File: config.mk
export PLATFORM = ihp-sg13g2
export DESIGN_NAME = hex_scan_driver
export DESIGN_NICKNAME = d
export VERILOG_FILES = /design/src/rtl/hex_scan_driver.sv
export SDC_FILE = /design/constraint.sdc
export NUM_CORES = 1
export LEC_CHECK = 0
export ABC_AREA = 1
export BUFFER_PORTS_ARGS = -buffer_cell sg13g2_buf_2
export CAP_MARGIN = 30
export CELL_PAD_IN_SITES_DETAIL_PLACEMENT = 0
export CELL_PAD_IN_SITES_GLOBAL_PLACEMENT = 1
export CORE_MARGIN = 20
export CORE_UTILIZATION = 50
export DETAILED_ROUTE_END_ITERATION = 16
export PLACE_DENSITY_LB_ADDON = 0.12
export SLEW_MARGIN = 0
export SYNTH_ARGS = -nofsm -noshare
export SYNTH_HDL_FRONTEND = slang
export SYNTH_SLANG_ARGS = --single-unit
File: constraint.sdc
create_clock -name clk_100MHz_i -period 3.5 [get_ports clk_100MHz_i]
set_input_delay 0.525 -clock clk_100MHz_i [delete_from_list [all_inputs] [get_ports clk_100MHz_i]]
set_output_delay 0.525 -clock clk_100MHz_i [all_outputs]
set_load 0.02 [all_outputs]
File: src/rtl/hex_scan_driver.sv
// hex_scan_driver
//   Time-multiplexes a packed hex value onto a common-anode 7-segment display.
//   The value and the decimal points are double-buffered. A load captures them
//   into a shadow register, and the shadow is committed to the displayed copy
//   only at a frame boundary, so a frame never shows a mix of old and new data.
//   Leading zero digits can be blanked. All display outputs are registered.
//
// Ports
//   clk_100MHz_i  in   system clock
//   rst_i         in   synchronous active-high reset, overrides everything
//   en_i          in   1 = scan runs; 0 = scan frozen and display dark
//   value_i       in   4*NUM_DIGITS  hex value, nibble k drives digit k (digit 0 rightmost)
//   dp_i          in   NUM_DIGITS    decimal point per digit, 1 = lit
//   load_i        in   1-cycle strobe that captures value_i/dp_i into the shadow
//   pending_o     out  shadow holds data not yet committed to the display
//   frame_o       out  high for the single cycle in which the last digit's slot ends
//   seg_o         out  {CG,CF,CE,CD,CC,CB,CA}, active-low
//   dp_o          out  DP, active-low
//   an_o          out  NUM_DIGITS  anode enables, active-low, an_o[k] = digit k
module hex_scan_driver #(
  parameter int DIGIT_TICKS = 100_000,
  parameter int NUM_DIGITS  = 8,
  parameter bit BLANK_LZ    = 1'b1
) (
  input  logic                    clk_100MHz_i,
  input  logic                    rst_i,
  input  logic                    en_i,
  input  logic [4*NUM_DIGITS-1:0] value_i,
  input  logic [NUM_DIGITS-1:0]   dp_i,
  input  logic                    load_i,
  output logic                    pending_o,
  output logic                    frame_o,
  output logic [6:0]              seg_o,
  output logic                    dp_o,
  output logic [NUM_DIGITS-1:0]   an_o
);

  localparam int TW = (DIGIT_TICKS > 1) ? $clog2(DIGIT_TICKS) : 1;
  localparam int IW = (NUM_DIGITS > 1) ? $clog2(NUM_DIGITS) : 1;
  localparam logic [TW-1:0] TICK_LAST = TW'(DIGIT_TICKS - 1);
  localparam logic [IW-1:0] DIG_LAST  = IW'(NUM_DIGITS - 1);
  localparam logic [NUM_DIGITS-1:0] AN_ONE = NUM_DIGITS'(1);

  // Active-low segment pattern {g,f,e,d,c,b,a} for one hex nibble.
  function automatic logic [6:0] seg_decode(input logic [3:0] nib);
    logic [6:0] s;
    case (nib)
      4'h0: s = 7'h40;
      4'h1: s = 7'h79;
      4'h2: s = 7'h24;
      4'h3: s = 7'h30;
      4'h4: s = 7'h19;
      4'h5: s = 7'h12;
      4'h6: s = 7'h02;
      4'h7: s = 7'h78;
      4'h8: s = 7'h00;
      4'h9: s = 7'h10;
      4'hA: s = 7'h08;
      4'hB: s = 7'h03;
      4'hC: s = 7'h46;
      4'hD: s = 7'h21;
      4'hE: s = 7'h06;
      default: s = 7'h0E;
    endcase
    return s;
  endfunction

  // Bit k set when digit k is a leading zero: k > 0 and every nibble from k
  // up to the most significant one is zero. Digit 0 is never blanked so a
  // zero value still shows a single "0".
  function automatic logic [NUM_DIGITS-1:0] lz_mask(input logic [4*NUM_DIGITS-1:0] v);
    logic [NUM_DIGITS-1:0] m;
    logic zero_above;
    m          = '0;
    zero_above = 1'b1;
    if (BLANK_LZ) begin
      for (int k = NUM_DIGITS - 1; k >= 1; k--) begin
        zero_above = zero_above && (v[4*k +: 4] == 4'h0);
        m[k]       = zero_above;
      end
    end
    return m;
  endfunction

  logic [TW-1:0]           tick_cnt_q,   tick_cnt_d;
  logic [IW-1:0]           dig_idx_q,    dig_idx_d;
  logic [4*NUM_DIGITS-1:0] shadow_val_q, shadow_val_d;
  logic [NUM_DIGITS-1:0]   shadow_dp_q,  shadow_dp_d;
  logic [4*NUM_DIGITS-1:0] disp_val_q,   disp_val_d;
  logic [NUM_DIGITS-1:0]   disp_dp_q,    disp_dp_d;
  logic                    pending_q,    pending_d;
  logic [NUM_DIGITS-1:0]   an_q,         an_d;
  logic [6:0]              seg_q,        seg_d;
  logic                    dp_q,         dp_d;

  logic                    tick;
  logic                    boundary;
  logic [3:0]              cur_nib;
  logic [NUM_DIGITS-1:0]   blank_mask;

  always_comb begin
    tick         = en_i && (tick_cnt_q == TICK_LAST);
    boundary     = tick && (dig_idx_q == DIG_LAST);

    tick_cnt_d   = tick_cnt_q;
    dig_idx_d    = dig_idx_q;
    shadow_val_d = shadow_val_q;
    shadow_dp_d  = shadow_dp_q;
    disp_val_d   = disp_val_q;
    disp_dp_d    = disp_dp_q;
    pending_d    = pending_q;
    an_d         = '1;
    seg_d        = 7'h7F;
    dp_d         = 1'b1;
    cur_nib      = disp_val_q[4*int'(dig_idx_q) +: 4];
    blank_mask   = lz_mask(disp_val_q);

    // Scan timing only advances while enabled; disabling freezes the position.
    if (en_i) begin
      tick_cnt_d = tick ? '0 : tick_cnt_q + 1'b1;
    end
    if (tick) begin
      dig_idx_d = (dig_idx_q == DIG_LAST) ? '0 : dig_idx_q + 1'b1;
    end

    // Commit reads the old shadow before a same-cycle load replaces it, so a
    // load landing on the boundary stays pending for the following frame.
    if (boundary && pending_q) begin
      disp_val_d = shadow_val_q;
      disp_dp_d  = shadow_dp_q;
      pending_d  = 1'b0;
    end
    if (load_i) begin
      shadow_val_d = value_i;
      shadow_dp_d  = dp_i;
      pending_d    = 1'b1;
    end

    // Drive the digit selected this cycle; outputs appear one cycle later.
    if (en_i) begin
      an_d  = ~(AN_ONE << dig_idx_q);
      seg_d = blank_mask[dig_idx_q] ? 7'h7F : seg_decode(cur_nib);
      dp_d  = ~disp_dp_q[dig_idx_q];
    end
  end

  always_ff @(posedge clk_100MHz_i) begin
    if (rst_i) begin
      tick_cnt_q   <= '0;
      dig_idx_q    <= '0;
      shadow_val_q <= '0;
      shadow_dp_q  <= '0;
      disp_val_q   <= '0;
      disp_dp_q    <= '0;
      pending_q    <= 1'b0;
      an_q         <= '1;
      seg_q        <= 7'h7F;
      dp_q         <= 1'b1;
    end else begin
      tick_cnt_q   <= tick_cnt_d;
      dig_idx_q    <= dig_idx_d;
      shadow_val_q <= shadow_val_d;
      shadow_dp_q  <= shadow_dp_d;
      disp_val_q   <= disp_val_d;
      disp_dp_q    <= disp_dp_d;
      pending_q    <= pending_d;
      an_q         <= an_d;
      seg_q        <= seg_d;
      dp_q         <= dp_d;
    end
  end

  assign pending_o = pending_q;
  assign frame_o   = boundary && !rst_i;
  assign an_o      = an_q;
  assign seg_o     = seg_q;
  assign dp_o      = dp_q;

endmodule

File: ihp-sg13g2_excerpts/config.mk
# From ihp-sg13g2/config.mk (excerpt)
# A value set with ?= is a default, which the design's own settings replace.
export DONT_USE_CELLS += \
sg13g2_lgcp_1 \
sg13g2_sighold \
sg13g2_slgcp_1 \
sg13g2_dfrbp_2
export MIN_ROUTING_LAYER    ?= Metal2
export MAX_ROUTING_LAYER    ?= Metal5
File: ihp-sg13g2_excerpts/tech.lef
# From ihp-sg13g2/lef/sg13g2_tech.lef (excerpt)
LAYER Metal1
  TYPE ROUTING ;
  DIRECTION HORIZONTAL ;
  PITCH 0.42 ;
  WIDTH 0.16 ;
END Metal1
LAYER Metal2
  TYPE ROUTING ;
  DIRECTION VERTICAL ;
  PITCH 0.48 ;
  WIDTH 0.20 ;
END Metal2
LAYER Metal3
  TYPE ROUTING ;
  DIRECTION HORIZONTAL ;
  PITCH 0.42 ;
  WIDTH 0.20 ;
END Metal3
LAYER Metal4
  TYPE ROUTING ;
  DIRECTION VERTICAL ;
  PITCH 0.48 ;
  WIDTH 0.20 ;
END Metal4
LAYER Metal5
  TYPE ROUTING ;
  DIRECTION HORIZONTAL ;
  PITCH 0.42 ;
  WIDTH 0.20 ;
END Metal5
# From ihp-sg13g2/lef/sg13g2_stdcell.lef (excerpt)
SITE CoreSite
  CLASS CORE ;
  SIZE 0.48 BY 3.78 ;
END CoreSite
File: ihp-sg13g2_excerpts/setRC.tcl
# From ihp-sg13g2/setRC.tcl (excerpt)
# Resistance in kohm and capacitance in pF, per um of wire. Final timing uses extracted values instead.
set_layer_rc -layer Metal2 -resistance 2.53519E-03 -capacitance 1.69121E-04
set_layer_rc -layer Metal3 -resistance 1.54329E-03 -capacitance 1.82832E-04
set_layer_rc -layer Metal4 -resistance 6.31424E-04 -capacitance 1.66454E-04
set_layer_rc -layer Metal5 -resistance 6.84051E-04 -capacitance 8.57431E-05
set_wire_rc -signal -resistance 2.07259E-03 -capacitance 1.73072E-04
set_wire_rc -clock -resistance 2.48603E-03 -capacitance 1.44812E-04
File: ihp-sg13g2_excerpts/cells.lib
/* An excerpt, not the whole library; the values are those that the flow read. Cells: for some kinds
   of gate, the type with the most instances after synthesis (run 1). Some cells of the worst setup
   path after layout (run 1) are included. Delay tables are given for some arcs of that path.
   Everything else is left out. */
/* ihp-sg13g2/lib/sg13g2_stdcell_typ_1p20V_25C.lib */
library (sg13g2_stdcell_typ_1p20V_25C) {
  delay_model : table_lookup;
  capacitive_load_unit (1,pf);
  leakage_power_unit : "1pW";
  time_unit : "1ns";
  voltage_unit : "1V";
  nom_temperature : 25;
  nom_voltage : 1.2;
  operating_conditions (sg13g2_stdcell_typ_1p20V_25C) {
    process : 1;
    temperature : 25;
    voltage : 1.2;
  }
  lu_table_template (TIMING_DELAY_7x7ds1) {
    variable_1 : input_net_transition;
    variable_2 : total_output_net_capacitance;
  }
  cell (sg13g2_a21oi_1) {
    area : 9.072;
    cell_leakage_power : 114.477;
    pin (Y) {
      direction : "output";
      function : "!((A1*A2)+B1)";
      max_capacitance : 0.3;
    }
    pin (A1) {
      direction : "input";
      capacitance : 0.00301392;
    }
    pin (A2) {
      direction : "input";
      capacitance : 0.00304949;
    }
    pin (B1) {
      direction : "input";
      capacitance : 0.00287829;
    }
  }
  cell (sg13g2_dfrbpq_1) {
    area : 48.9888;
    cell_leakage_power : 510.516;
    pin (Q) {
      direction : "output";
      function : "IQ";
      max_capacitance : 0.3;
    }
    pin (CLK) {
      direction : "input";
      capacitance : 0.00276968;
    }
    pin (D) {
      direction : "input";
      capacitance : 0.00141962;
    }
    pin (RESET_B) {
      direction : "input";
      capacitance : 0.00508666;
    }
    ff (IQ,IQN) {
      clear : "RESET_B'";
      clocked_on : "CLK";
      next_state : "D";
    }
  }
  cell (sg13g2_inv_1) {
    area : 5.4432;
    cell_leakage_power : 63.0032;
    pin (Y) {
      direction : "output";
      function : "!(A)";
      max_capacitance : 0.3;
    }
    pin (A) {
      direction : "input";
      capacitance : 0.00286745;
    }
  }
  cell (sg13g2_nand2_1) {
    area : 7.2576;
    cell_leakage_power : 81.2456;
    pin (Y) {
      direction : "output";
      function : "!(A*B)";
      max_capacitance : 0.3;
    }
    pin (A) {
      direction : "input";
      capacitance : 0.00288593;
    }
    pin (B) {
      direction : "input";
      capacitance : 0.00297812;
    }
  }
  cell (sg13g2_nand4_1) {
    area : 10.8864;
    pin (Y) {
      direction : "output";
      function : "!(A*B*C*D)";
      max_capacitance : 0.3;
      timing () {
        related_pin : "C";
        timing_sense : negative_unate;
        timing_type : combinational;
        cell_fall (TIMING_DELAY_7x7ds1) {
          index_1 ("0.0186, 0.0966, 0.174, 0.3294, 0.6408, 1.263, 2.5074");
          index_2 ("0.001, 0.0234, 0.039, 0.0648, 0.108, 0.18, 0.3");
          values ( \
            "0.0791897, 0.257114, 0.379621, 0.581898, 0.920276, 1.48483, 2.42468", \
            "0.10484, 0.287102, 0.410026, 0.612881, 0.951772, 1.51633, 2.45636", \
            "0.122763, 0.31317, 0.436788, 0.639716, 0.978718, 1.5433, 2.48382", \
            "0.149237, 0.359991, 0.487556, 0.692292, 1.03187, 1.59691, 2.53813", \
            "0.184844, 0.43981, 0.57861, 0.793643, 1.13878, 1.70466, 2.64554", \
            "0.231357, 0.56474, 0.728882, 0.968928, 1.3381, 1.91894, 2.86522", \
            "0.305536, 0.750595, 0.96008, 1.24848, 1.67121, 2.30329, 3.28792" \
          );
        }
      }
    }
    pin (A) {
      direction : "input";
      capacitance : 0.00287103;
    }
    pin (B) {
      direction : "input";
      capacitance : 0.00301034;
    }
    pin (C) {
      direction : "input";
      capacitance : 0.00302907;
    }
    pin (D) {
      direction : "input";
      capacitance : 0.00299934;
    }
  }
  cell (sg13g2_nor2_1) {
    area : 7.2576;
    pin (Y) {
      direction : "output";
      function : "!(A+B)";
      max_capacitance : 0.3;
      timing () {
        related_pin : "B";
        timing_sense : negative_unate;
        timing_type : combinational;
        cell_rise (TIMING_DELAY_7x7ds1) {
          index_1 ("0.0186, 0.0966, 0.174, 0.3294, 0.6408, 1.263, 2.5074");
          index_2 ("0.001, 0.0234, 0.039, 0.0648, 0.108, 0.18, 0.3");
          values ( \
            "0.0354437, 0.167884, 0.257977, 0.406183, 0.654438, 1.06774, 1.75696", \
            "0.0583183, 0.203188, 0.293381, 0.442158, 0.690831, 1.10461, 1.79402", \
            "0.0706742, 0.236449, 0.327929, 0.476635, 0.725244, 1.14, 1.82824", \
            "0.0875366, 0.294866, 0.395804, 0.54924, 0.798443, 1.21217, 1.90141", \
            "0.110238, 0.382659, 0.507416, 0.682432, 0.944948, 1.36212, 2.05097", \
            "0.139966, 0.503209, 0.664244, 0.885028, 1.19355, 1.64636, 2.34522", \
            "0.178398, 0.659607, 0.878351, 1.16965, 1.5666, 2.11326, 2.89652" \
          );
        }
      }
    }
    pin (A) {
      direction : "input";
      capacitance : 0.00304068;
    }
    pin (B) {
      direction : "input";
      capacitance : 0.00291906;
    }
  }
  cell (sg13g2_nor3_1) {
    area : 9.072;
    cell_leakage_power : 95.0841;
    pin (Y) {
      direction : "output";
      function : "!(A+B+C)";
      max_capacitance : 0.3;
    }
    pin (A) {
      direction : "input";
      capacitance : 0.00301098;
    }
    pin (B) {
      direction : "input";
      capacitance : 0.00302226;
    }
    pin (C) {
      direction : "input";
      capacitance : 0.00289876;
    }
  }
}
=== Cells and area after synthesis (run 1), for the excerpt's cell types ===
{| class="wikitable"
|+ Instances and area
! cell type !! number !! total area (µm²)
|-
| dfrbpq_1 || 117 || 5731.7
|-
| a21oi_1 || 93 || 843.7
|-
| inv_1 || 80 || 435.5
|-
| nor3_1 || 63 || 571.5
|-
| nand2_1 || 57 || 413.7
|-
| nor2_1 || 47 || 341.1
|-
| nand4_1 || 6 || 65.3
|-
| other types (21) || 208 || 2135.5
|-
| all cells || 671 || 10538.0
|}

=== Cell delays on the worst setup path of the routed design (run 1) ===
With extracted wires. A load is pins plus wire; the timer also models wire resistance, so a delay can differ from the table's value at that load.

* Path kind: input to output
* Arrival at the input port: 0.5250 ns

{| class="wikitable"
|+ Arc by arc
! cell type !! arc !! edges !! input wire delay (ns) !! slew at the input (ns) !! load (pF) !! cell delay (ns) !! output arrival (ns)
|-
| buf_2 || A -> X || rise -> rise || 0.0000 || 0.0001 || 0.0317 || 0.0936 || 0.6186
|-
| nand4_1 || C -> Y || rise -> fall || 0.0009 || 0.0734 || 0.0060 || 0.1379 || 0.7574
|-
| nor2_1 || B -> Y || fall -> rise || 0.0001 || 0.1046 || 0.0038 || 0.0779 || 0.8354
|-
| nand3_1 || B -> Y || rise -> fall || 0.0000 || 0.0644 || 0.0285 || 0.2389 || 1.0743
|-
| nor3_1 || C -> Y || fall -> rise || 0.0005 || 0.2515 || 0.0084 || 0.1864 || 1.2612
|-
| buf_2 || A -> X || rise -> rise || 0.0001 || 0.1675 || 0.0249 || 0.1533 || 1.4146
|}

* Arrival: 1.4151 ns
* Required time: 2.9750 ns
* Slack: 1.5599 ns

==> run summary, run 1 <==
======================================================================================
Worst-path maximum fanout                                                            6
Clock buffer count from CTS                                                         49
Routed wire length per instance                                                21.1 um
Peak supply drop                                                               3800 uV
#FFs+latches synth                                                                 117
Detailed placement HPWL                                                       14800 um
Number of standard-cell rows in the floorplan                                       37
Post-synthesis cell type count                                                      28
Die area                                                                    0.0343 mm2
WS Path Type                                                                 in -> out
Count of unresolved DRC violations after routing                                     0
Clock slew at the register clock pins of the worst setup and hold paths          20 ps
Clock tree sinks                                                                   117
Filler Cells Inserted                                                             1033
Failing checks                                                            max-fanout violations
Total GRT Usage                                                                 0.0791
Classification of the worst-slack hold path                                 reg -> reg
Number of hold buffers added after CTS                                               0
Placeable core area                                                         0.0203 mm2
Switching power                                                               0.612 mW
Number of resized instances in the post-cts repair step                              0
Iteration count of the initial detailed-routing pass                                 4
Pins over their fanout limit                                                         1
RePlAce Congestion                                                               0.499
Post-Synthesis Cell Area                                                    0.0105 mm2
Combinational group share of total power                                         0.026
Share of the yosys chip area belonging to registers                              0.544
Final setup TNS                                                                   0 ps
Unrepaired setup endpoints after global routing                                  false
Arrival time at the worst endpoint                                             1420 ps
Wirelength, routed                                                            19400 um
Worst EP required                                                              2970 ps
IO Pins                                                                             62
Number of global-route vias before repair                                         5031
Share of post-route cells with drive strength above 1                            0.191
DIE HEIGHT                                                                      185 um
Antenna violation net count after detailed routing                                   0
Largest net degree at the start of global routing                                   17
Final Max Slew Viols                                                                 0
Most used flip-flop cell after synthesis                                  sg13g2_dfrbpq_1
Total setup buffers inserted after CTS                                               0
Part of the cycle the worst path needs                                           0.554
Wire length of the first global-routing pass                                  31300 um
Worst Hold Margin                                                               284 ps
Total congestion overflow                                                            0
Initial antenna violation count                                                      0
Final setup vio count                                                                0
Power density over the cells                                                287 mW/mm2
Largest stage delay on the critical path                                        240 ps
Total power                                                                    3.84 mW
Clock share of power                                                             0.492
Via Count                                                                         4917
Clock insertion delay at the later pin of the skew report                       360 ps
Final count of hold timing violations                                                0
Net total in the final layout                                                      953
N_taps                                                                               0
Post-route minimum period                                                      1940 ps
Measured slew at the worst slew-check pin                                       276 ps
LEAKAGE                                                                         511 nW
Relative max-transition margin                                                   0.890
Result of the run                                                         finished with violations
Ys Warns                                                                             1
Clk_skew                                                                       4.17 ps
Area growth from synthesis to layout                                             27.0%
Fmax achieved                                                                  515 MHz
Kind of start point of the critical path                                     input pin
Element type at the critical path end                                      output port
Cell count after synthesis                                                         671
Sequential fraction of design power                                              0.482
Clock tree root buffer cell                                               sg13g2_buf_8
PortBufs                                                                            61
Number of DRC markers after the initial detailed-route iteration                   255
Clock tree from TritonCTS                                                        built
Antenna cell count                                                                   0
Starting density of the core                                                     0.520
Avg Inst Size Synth                                                           15.7 um2
Average vias per placed instance                                                  5.36
Number of levels the H-tree was split into                                           5
Library cell appearing most often on the critical path                    sg13g2_buf_2
Ordered cell list for the critical path                                   buf_2 -> nand4_1 -> nor2_1 -> nand3_1 -> nor3_1 -> buf_2
CTS max path bufs                                                                    3
Cell at the slowest stage of the critical path                            sg13g2_nand3_1
Internal cell power                                                            3.23 mW
Switching share of power                                                         0.160
Floorplan die width                                                             185 um
Max-Cap Viols                                                                        0
======================================================================================
## through the flow
stage,instances,cell area [um2],setup slack (ps),utilization
after floorplan,787,11400,1830,-
after global placement,858,11800,1350,0.583
after detailed placement,858,11800,1250,0.583
after CTS,918,13400,1520,0.660
after global routing,918,13400,1410,0.660
final,918,13400,1560,0.660
## critical path: cells and delay by family
family                 cells  cell delay (ps)
and+or+nand+nor            4              650
buffers and inverters      2              240
## routing by layer
metal,up-vias,wire (um),GRT usage
Metal1,2669,-,-
Metal4,0,469,0
Metal2,2163,10800,0.208
Metal3,85,8140,0.119
Metal5,-,0,0
## flip-flops by register name, summed over array words and instances, names as in the netlist
signal / count
dig_idx_q: 3
shadow_dp_q: 8
dp_o: 1
seg_o: 7
shadow_val_q: 32
pending_o: 1
disp_dp_q: 8
tick_cnt_q: 17
an_o: 8
disp_val_q: 32
## final cells by class
type                    count  area [um2]  area share
clock buffers              49        1500       0.112
clock inverters            11        59.9     0.00447
inverters                  86         486      0.0363
multi-input cells         426        3830       0.286
flip-flops and latches    117        5730       0.428
tie cells                 117         849      0.0634
repair buffers            112         924      0.0690
## cells by family after synthesis
family,count (synthesis),synth area share
compound gates,150,0.130
buf+inv,127,0.0918
flops,117,0.544
other cells,1,0.000689
simple gates,276,0.234
## placed cells by master, fill, tap and decap left out, types with 3 or more instances in the layout
cell type,instances
sg13g2_a21oi_1,93
sg13g2_buf_1,51
sg13g2_buf_16,16
sg13g2_buf_2,61
sg13g2_buf_8,33
sg13g2_dfrbpq_1,117
sg13g2_inv_1,91
sg13g2_inv_2,4
sg13g2_nand2_1,57
sg13g2_nand2_2,7
sg13g2_nand2b_1,5
sg13g2_nand3_1,28
sg13g2_nand4_1,6
sg13g2_nor2_1,47
sg13g2_nor2_2,49
sg13g2_nor2b_1,6
sg13g2_nor3_1,63
sg13g2_nor3_2,3
sg13g2_o21ai_1,54
sg13g2_tiehi,117
## cell usage after synthesis (2+ instances only)
cell	number	area share
sg13g2_nor2_2	49	0.051
sg13g2_dfrbpq_1	117	0.54
sg13g2_nor2_1	47	0.032
sg13g2_nor2b_1	6	0.0052
sg13g2_nand2_1	57	0.039
sg13g2_nand3_1	28	0.024
sg13g2_nand2_2	7	0.0072
sg13g2_inv_2	4	0.0028
sg13g2_a22oi_1	2	0.0021
sg13g2_buf_8	8	0.018
sg13g2_inv_1	80	0.041
sg13g2_a21oi_1	93	0.080
sg13g2_nor3_2	3	0.0046
sg13g2_inv_4	2	0.0021
sg13g2_nor3_1	63	0.054
sg13g2_nand4_1	6	0.0062
sg13g2_buf_1	25	0.017
sg13g2_nand2b_1	5	0.0043
sg13g2_buf_4	7	0.0096
sg13g2_o21ai_1	54	0.046
## power groups by stage
stage	logic, mW	clock network, mW	registers, mW
final	0.0991	1.89	1.85
after global routing	0.114	1.99	1.85
after CTS	0.0979	1.91	1.85
after detailed placement	0.0971	0	1.86
after global placement	0.0952	0	1.86
after floorplan	0.0596	0	1.86
## path summary, 6_finish.rpt
check	depth (start not counted)	slack, ps	endpoint	start
max	6	1560	frame_o	en_i
min	2	280	disp_dp_q[4]	disp_dp_q[4]
max reg2reg	10	1600	disp_val_q[11]	tick_cnt_q[0]
min reg2reg	2	280	disp_dp_q[4]	disp_dp_q[4]
Power figures use the tool's default switching activity.
==> run 2: changes to the inputs <==
Settings changed: ABC_AREA 1 to 0, CORE_UTILIZATION 50 to 43.
Clock period 3.5 ns to 1.6 ns, I/O delays scaled along.
==> run summary, run 2 <==
======================================================================================
Worst R2R Start                                                           tick_cnt_q[2]   was tick_cnt_q[0]
Number of levels the H-tree was split into                                           5   unchanged
Largest stage delay on the critical path                                        190 ps   was 240 ps
Clock insertion delay at the later pin of the skew report                       370 ps   was 360 ps
Total congestion overflow                                                            0   unchanged
Post-synthesis cell type count                                                      36   was 28
Number of DRC markers after the initial detailed-route iteration                   157   was 255
PortBufs                                                                            61   unchanged
IO Pins                                                                             62   unchanged
Routed wire length per instance                                                21.4 um   was 21.1 um
Avg Inst Size Synth                                                           18.4 um2   was 15.7 um2
Final count of hold timing violations                                                0   unchanged
N_taps                                                                               0   unchanged
Count of unresolved DRC violations after routing                                     0   unchanged
DIE HEIGHT                                                                      197 um   was 185 um
Area contributors post-synth                                              sg13g2_dfrbpq_1 (54%), sg13g2_mux2_1 (9.9%), sg13g2_nor2b_1 (7.4%)   was sg13g2_dfrbpq_1 (54%), sg13g2_a21oi_1 (8.0%), sg13g2_nor3_1 (5.4%)
Failing checks                                                            max-fanout violations, negative setup slack   was max-fanout violations
Clock slew at the register clock pins of the worst setup and hold paths          20 ps   about the same
Classification of the worst-slack hold path                                  in -> reg   was reg -> reg
FF-to-FF setup slack                                                            100 ps   was 1600 ps
Critical Path Start                                                       tick_cnt_q[2]   was en_i
Most used flip-flop cell after synthesis                                  sg13g2_dfrbpq_1   unchanged
Cell at the slowest stage of the critical path                            sg13g2_dfrbpq_2   was sg13g2_nand3_1
Arrival time at the worst endpoint                                             1360 ps   was 1420 ps
Antenna violation net count after detailed routing                                   0   unchanged
Total GRT Usage                                                                 0.0645   was 0.0791
Initial antenna violation count                                                      0   unchanged
Antenna cell count                                                                   0   unchanged
Worst Hold Margin                                                              48.1 ps   was 284 ps
Post-route minimum period                                                      1600 ps
Wirelength, routed                                                            18100 um   was 19400 um
Worst EP required                                                              1360 ps   was 2970 ps
Unrepaired setup endpoints after global routing                                   true   was false
Starting density of the core                                                     0.449   was 0.520
LEAKAGE                                                                         693 nW   was 511 nW
Iteration count of the initial detailed-routing pass                                 5   was 4
Largest net degree at the start of global routing                                   17   unchanged
Power density over the cells                                                603 mW/mm2   was 287 mW/mm2
Clock tree sinks                                                                   117   unchanged
Number of global-route vias before repair                                         4734   was 5031
Reg-to-Reg End                                                            disp_val_q[1]   was disp_val_q[11]
Detailed placement HPWL                                                       13600 um   was 14800 um
Worst-path maximum fanout                                                            3   was 6
Top post-synthesis cells by count                                         sg13g2_dfrbpq_1 (117), sg13g2_nand2_1 (92), sg13g2_nor2b_1 (87), sg13g2_mux2_1 (58), sg13g2_a21oi_1 (48)   was sg13g2_dfrbpq_1 (117), sg13g2_a21oi_1 (93), sg13g2_inv_1 (80), sg13g2_nor3_1 (63), sg13g2_nand2_1 (57)
Measured slew at the worst slew-check pin                                       245 ps   was 276 ps
Regs by FF count                                                          disp_val_q: 32 flops, shadow_val_q: 32 flops, tick_cnt_q: 17 flops   unchanged
Reg2reg path depth                                                                   9   was 10
Final setup TNS                                                              -0.309 ps   was 0 ps
Clock buffer count from CTS                                                         49   unchanged
Share of post-route cells with drive strength above 1                            0.164   was 0.191
Wire length of the first global-routing pass                                  29200 um   was 31300 um
Part of the cycle the worst path needs                                            1.00
Commonest non-fill, non-tap cell in the layout                            sg13g2_tiehi
Share of the yosys chip area belonging to registers                              0.540   was 0.544
Element type at the critical path end                                      output port   unchanged
Ys Warns                                                                             1   unchanged
Area growth from synthesis to layout                                             30.9%   was 27.0%
Hold Path Sink                                                            shadow_val_q[3]   was disp_dp_q[4]
Beginning of the worst hold path                                            value_i[3]   was disp_dp_q[4]
Worst hold path stage count                                                          3   was 2
Peak supply drop                                                              11000 uV   was 3800 uV
Final core utilization                                                           0.587   was 0.660
Pins over their fanout limit                                                         1   unchanged
#FFs+latches synth                                                                 117   unchanged
Floorplan die width                                                             197 um   was 185 um
Worst Setup Slack, final                                                     -0.309 ps   was 1560 ps
Clock tree from TritonCTS                                                        built   unchanged
Leading cell type by number of instances after synthesis                  sg13g2_dfrbpq_1   unchanged
Commonest cells after routing, fill and taps aside                        sg13g2_tiehi (117), sg13g2_dfrbpq_1 (114), sg13g2_nand2_1 (92), sg13g2_nor2b_1 (87), sg13g2_buf_2 (73)   was sg13g2_dfrbpq_1 (117), sg13g2_tiehi (117), sg13g2_a21oi_1 (93), sg13g2_inv_1 (91), sg13g2_nor3_1 (63)
Number of hold buffers added after CTS                                               0   unchanged
Average vias per placed instance                                                  5.17   was 5.36
Final Max Slew Viols                                                                 0   unchanged
Relative max-transition margin                                                   0.902   was 0.890
Via Count                                                                         4365   was 4917
Result of the run                                                         finished with violations   unchanged
WS Path Type                                                                reg -> out   was in -> out
Clk_skew                                                                       8.46 ps   was 4.17 ps
Fmax achieved                                                                  625 MHz
Library cell with the largest summed area after synthesis                 sg13g2_dfrbpq_1   unchanged
RePlAce Congestion                                                               0.526   was 0.499
Max-Cap Viols                                                                        0   unchanged
Ordered cell list for the critical path                                   and4_2 -> and3_2 -> nand4_1 -> buf_2 -> nor3_2 -> buf_2   was buf_2 -> nand4_1 -> nor2_1 -> nand3_1 -> nor3_1 -> buf_2
Post-Synthesis Cell Area                                                    0.0106 mm2   was 0.0105 mm2
Number of standard-cell rows in the floorplan                                       40   was 37
Clock tree root buffer cell                                               sg13g2_buf_8   unchanged
Fraction of synthesized cell area taken by the top area cell type                0.540   was 0.544
Kind of start point of the critical path                                     flip-flop   was input pin
Library cell appearing most often on the critical path                    sg13g2_buf_2   unchanged
Cell count after synthesis                                                         577   was 671
Placeable core area                                                         0.0237 mm2   was 0.0203 mm2
Net total in the final layout                                                      879   was 953
CTS max path bufs                                                                    3   unchanged
Post-placement worst setup slack                                               42.8 ps   was 1250 ps
Die area                                                                    0.0389 mm2   was 0.0343 mm2
Final setup vio count                                                                1   was 0
======================================================================================
run 2: cell count changes after synthesis, moves of 12 or more:
| cell | delta |
|---|---|
| sg13g2_a21oi_1 | -45 |
| sg13g2_inv_1 | -68 |
| sg13g2_mux2_1 | +58 |
| sg13g2_nand2_1 | +35 |
| sg13g2_nand3_1 | -18 |
| sg13g2_nor2_1 | -22 |
| sg13g2_nor2_2 | -49 |
| sg13g2_nor2b_1 | +81 |
| sg13g2_nor3_1 | -58 |
| sg13g2_o21ai_1 | -43 |
| sg13g2_xnor2_1 | +12 |
run 2: layout make-up:
cell class                      count  area, um2
Timing Repair Buffer              133       1280
Inverter                           12       65.3
Clock buffer                       49       1500
Sequential cell                   117       5740
Clock inverter                     11       59.9
Tie cell                          117        849
Fill cell                        1281       9760
Multi-Input combinational cell    405       4410
run 2: logic make-up (layout without fill, tap and decap cells):
kind of cell | Yosys count | count (layout) | share of synthesized area
multiplexers | 64 | 64 | 0.121
AO/OA/AOI/OAI | 65 | 65 | 0.0581
flip-flops | 117 | 117 | 0.540
buffers and inverters | 54 | 205 | 0.0460
other | 1 | 117 | 0.000684
XOR/XNOR | 19 | 19 | 0.0260
AND/OR/NAND/NOR | 257 | 257 | 0.209
run 2: report_power, final:
| group | total [mW] | switching [mW] | internal (mW) |
|---|---|---|---|
| Sequential | 4.01 | 0.0190 | 4.00 |
| Clock | 4.14 | 1.16 | 2.98 |
| Combinational | 0.231 | 0.138 | 0.0930 |
| Total | 8.38 | 1.32 | 7.07 |
run 2: worst max path at each step:
| stage | cells after the start | endpoint | slack, ps |
|---|---|---|---|
| 6_report | 6 | frame_o | -0.3 |
| 3_5_place_dp | 8 | disp_val_q[2] | 40 |
| 2_1_floorplan | 8 | disp_dp_q[0] | 120 |
| 3_3_place_gp | 8 | disp_val_q[5] | 70 |
| 5_1_grt | 6 | frame_o | -60 |
| 4_1_cts | 6 | frame_o | -20 |
run 2: worst max-delay path, delay by kind of cell, from the launching register on:
family        cells  cell delay [ps]
buf+inv           2              240
flops             1              190
simple gates      4              560
run 2: layer usage:
layer	wire [um]	part of all wire	track usage
Metal5	10	0.00055	0
Metal2	9280	0.51	0.153
Metal4	330	0.018	0.00148
Metal3	8460	0.47	0.109
run 2: timing repair:
| item | in CTS | in global routing |
|---|---|---|
| setup endpoints to repair | 1 | 41 |
| endpoints found under the hold margin | 0 | 0 |
| setup buffers | 9 | 3 |
| pin swaps | 3 | 4 |
| resized for setup | 9 | 8 |
run 2: through the flow:
step | power (mW) | std cells | instance area (um2)
2_1_floorplan | 4.19 | 693 | 11500
3_3_place_gp | 4.27 | 774 | 12100
6_report | 8.38 | 844 | 13900
3_5_place_dp | 4.27 | 774 | 12100
5_1_grt | 8.64 | 844 | 13900
4_1_cts | 8.44 | 843 | 13800
==> run 3: changes to the inputs <==
Settings changed: ABC_AREA 0 to 1, CORE_UTILIZATION 43 to 42.
==> run summary, run 3 (synthesized netlist as in run 1, its figures left out) <==
======================================================================================
Worst-path maximum fanout                                                            3   unchanged
Clock slew at the register clock pins of the worst setup and hold paths          20 ps   about the same
Via Count                                                                         4857   was 4365
Worst EP required                                                              1360 ps   about the same
Busiest layer in global routing                                                 Metal2   unchanged
Area growth from synthesis to layout                                             28.8%   was 30.9%
Iteration count of the initial detailed-routing pass                                 4   was 5
Post-route minimum period                                                      1510 ps   was 1600 ps
Switching share of power                                                         0.157   about the same
Number of global-route vias before repair                                         5192   was 4734
PortBufs                                                                            61   unchanged
Element type at the critical path end                                      output port   unchanged
IO Pins                                                                             62   unchanged
RePlAce Congestion                                                               0.527   was 0.526
Critical Path Start                                                       tick_cnt_q[14]   was tick_cnt_q[2]
Total congestion overflow                                                            0   unchanged
FF-to-FF setup slack                                                            180 ps   was 100 ps
Regs by FF count                                                          disp_val_q: 32 flops, shadow_val_q: 32 flops, tick_cnt_q: 17 flops   unchanged
Number of DRC markers after the initial detailed-route iteration                   184   was 157
Clock tree sinks                                                                   117   unchanged
Initial antenna violation count                                                      0   unchanged
CTS max path bufs                                                                    3   unchanged
WS Path Type                                                                reg -> out   unchanged
Relative max-transition margin                                                   0.863   was 0.902
Global routing usage on Metal4                                                0.000455   was 0.00148
Final count of hold timing violations                                                0   unchanged
Die area                                                                    0.0394 mm2   was 0.0389 mm2
Clock tree from TritonCTS                                                        built   unchanged
Kind of start point of the critical path                                     flip-flop   unchanged
Number of standard-cell rows in the floorplan                                       41   was 40
Worst hold path stage count                                                          3   unchanged
Reg-to-Reg End                                                            disp_dp_q[2]   was disp_val_q[1]
Measured slew at the worst slew-check pin                                       345 ps   was 245 ps
Classification of the worst-slack hold path                                  in -> reg   unchanged
Final non-filler cell area                                                  0.0136 mm2   was 0.0139 mm2
Clk_skew                                                                       7.83 ps   was 8.46 ps
Final Max Slew Viols                                                                 0   unchanged
Average vias per placed instance                                                  5.22   was 5.17
Antenna violation net count after detailed routing                                   0   unchanged
Number of levels the H-tree was split into                                           5   unchanged
Detailed placement HPWL                                                       14800 um   was 13600 um
Net total in the final layout                                                      966   was 879
Final setup vio count                                                                0   was 1
Peak supply drop                                                               9130 uV   was 11000 uV
LEAKAGE                                                                         748 nW   was 693 nW
Arrival time at the worst endpoint                                             1270 ps   was 1360 ps
Internal cell power                                                            7.06 mW   was 7.07 mW
Total placed instance area                                                  0.0119 mm2   was 0.0121 mm2
Metal2 demand-to-capacity share in global routing                                0.172   was 0.153
Count of unresolved DRC violations after routing                                     0   unchanged
Combinational group share of total power                                         0.027   was 0.028
Clock insertion delay at the later pin of the skew report                       370 ps   about the same
N_taps                                                                               0   unchanged
Commonest non-fill, non-tap cell in the layout                            sg13g2_tiehi   unchanged
Placeable core area                                                         0.0245 mm2   was 0.0237 mm2
Pins over their fanout limit                                                         1   unchanged
GR Layer Usage Metal3                                                            0.116   was 0.109
Worst R2R Start                                                           tick_cnt_q[14]   was tick_cnt_q[2]
Power density over the cells                                                618 mW/mm2   was 603 mW/mm2
Clock share of power                                                             0.491   was 0.494
Wire length of the first global-routing pass                                  31900 um   was 29200 um
Clock buffer count from CTS                                                         49   unchanged
Commonest cells after routing, fill and taps aside                        sg13g2_tiehi (117), sg13g2_dfrbpq_1 (113), sg13g2_a21oi_1 (93), sg13g2_inv_1 (88), sg13g2_buf_2 (70)   was sg13g2_tiehi (117), sg13g2_dfrbpq_1 (114), sg13g2_nand2_1 (92), sg13g2_nor2b_1 (87), sg13g2_buf_2 (73)
Clock tree root buffer cell                                               sg13g2_buf_8   unchanged
Number of standard cells in the final layout excluding fillers                     931   was 844
Unrepaired setup endpoints after global routing                                   true   unchanged
Failing checks                                                            max-fanout violations   was max-fanout violations, negative setup slack
Floorplan die width                                                             198 um   was 197 um
Part of the cycle the worst path needs                                           0.945   was 1.00
Last element of the critical path                                              frame_o   unchanged
Final setup TNS                                                                   0 ps   was -0.309 ps
Starting density of the core                                                     0.431   was 0.449
Switching power                                                                1.32 mW   about the same
Largest net degree at the start of global routing                                   17   unchanged
Fmax achieved                                                                  661 MHz   was 625 MHz
Reg2reg path depth                                                                  12   was 9
Routed wire length per instance                                                21.1 um   was 21.4 um
Share of post-route cells with drive strength above 1                            0.213   was 0.164
Sequential fraction of design power                                              0.482   was 0.479
Count of placed standard cells including taps                                      863   was 774
Number of hold buffers added after CTS                                               0   unchanged
Result of the run                                                         finished with violations   unchanged
Wirelength, routed                                                            19700 um   was 18100 um
Final core utilization                                                           0.554   was 0.587
DIE HEIGHT                                                                      198 um   was 197 um
Total GRT Usage                                                                 0.0704   was 0.0645
Antenna cell count                                                                   0   unchanged
Max-Cap Viols                                                                        0   unchanged
======================================================================================
## run 3: changes by cell type in the layout (fill, tap and decap cells not counted), sizes merged, moves of 18 or more
cell and delta:
mux2 -58, inv +74, nor2b -81, a21oi +45
o21ai +43, nor2 +71, nand3 +18, nand2 -28
nor3 +60
## run 3: final cells by class
cell class	count	area [um2]
Multi-Input combinational cell	426	3850
Clock inverter	11	59.9
Sequential cell	117	5740
Tie cell	117	849
Inverter	86	492
Fill cell	1440	10900
Timing Repair Buffer	125	1070
Clock buffer	49	1500
## run 3: worst min-delay path by stage
stage	slack, ps	to	from
2_1_floorplan	260	disp_val_q[0]	disp_val_q[0]
3_3_place_gp	280	disp_dp_q[4]	disp_dp_q[4]
3_5_place_dp	280	disp_dp_q[4]	disp_dp_q[4]
4_1_cts	10	shadow_val_q[2]	value_i[2]
5_1_grt	3	shadow_dp_q[5]	dp_i[5]
6_report	40	shadow_val_q[1]	value_i[1]
## run 3: per-layer routing
layer	vias up	wire length, um
Metal1	2701	-
Metal2	2095	10400
Metal3	61	8750
Metal4	0	493
Metal5	-	0
## run 3: worst max-delay path: stages, from the launching register on
cell             delay [ps]
sg13g2_dfrbpq_2         180
sg13g2_inv_2             40
sg13g2_nand4_1          130
sg13g2_nor2_2            90
sg13g2_nand3_1          110
sg13g2_buf_2            120
sg13g2_nor3_2           110
sg13g2_buf_2            130
## run 3: power groups by stage
| stage | sequential [mW] | clock [mW] | combinational, mW |
|---|---|---|---|
| detailed placement | 4.07 | 0 | 0.220 |
| floorplan | 4.06 | 0 | 0.130 |
| finish | 4.04 | 4.11 | 0.223 |
| global route | 4.05 | 4.36 | 0.259 |
| global placement | 4.07 | 0 | 0.215 |
| CTS | 4.04 | 4.18 | 0.223 |
## run 3: what timing repair did
| item | in CTS | in global routing |
|---|---|---|
| setup buffers | 1 | 7 |
| gates resized for setup | 2 | 10 |
| endpoints found under the setup margin | 1 | 1 |
| pin swaps | 1 | 5 |
## run 3: stage by stage
stage | hold slack (ps) | worst slack [ps] | total power, mW
final | 38.4 | 88.0 | 8.38
after global routing | 2.95 | -41.0 | 8.66
after CTS | 13.9 | 6.66 | 8.45
after detailed placement | 282 | 180 | 4.29
after global placement | 279 | 213 | 4.29
after floorplan | 262 | 395 | 4.20
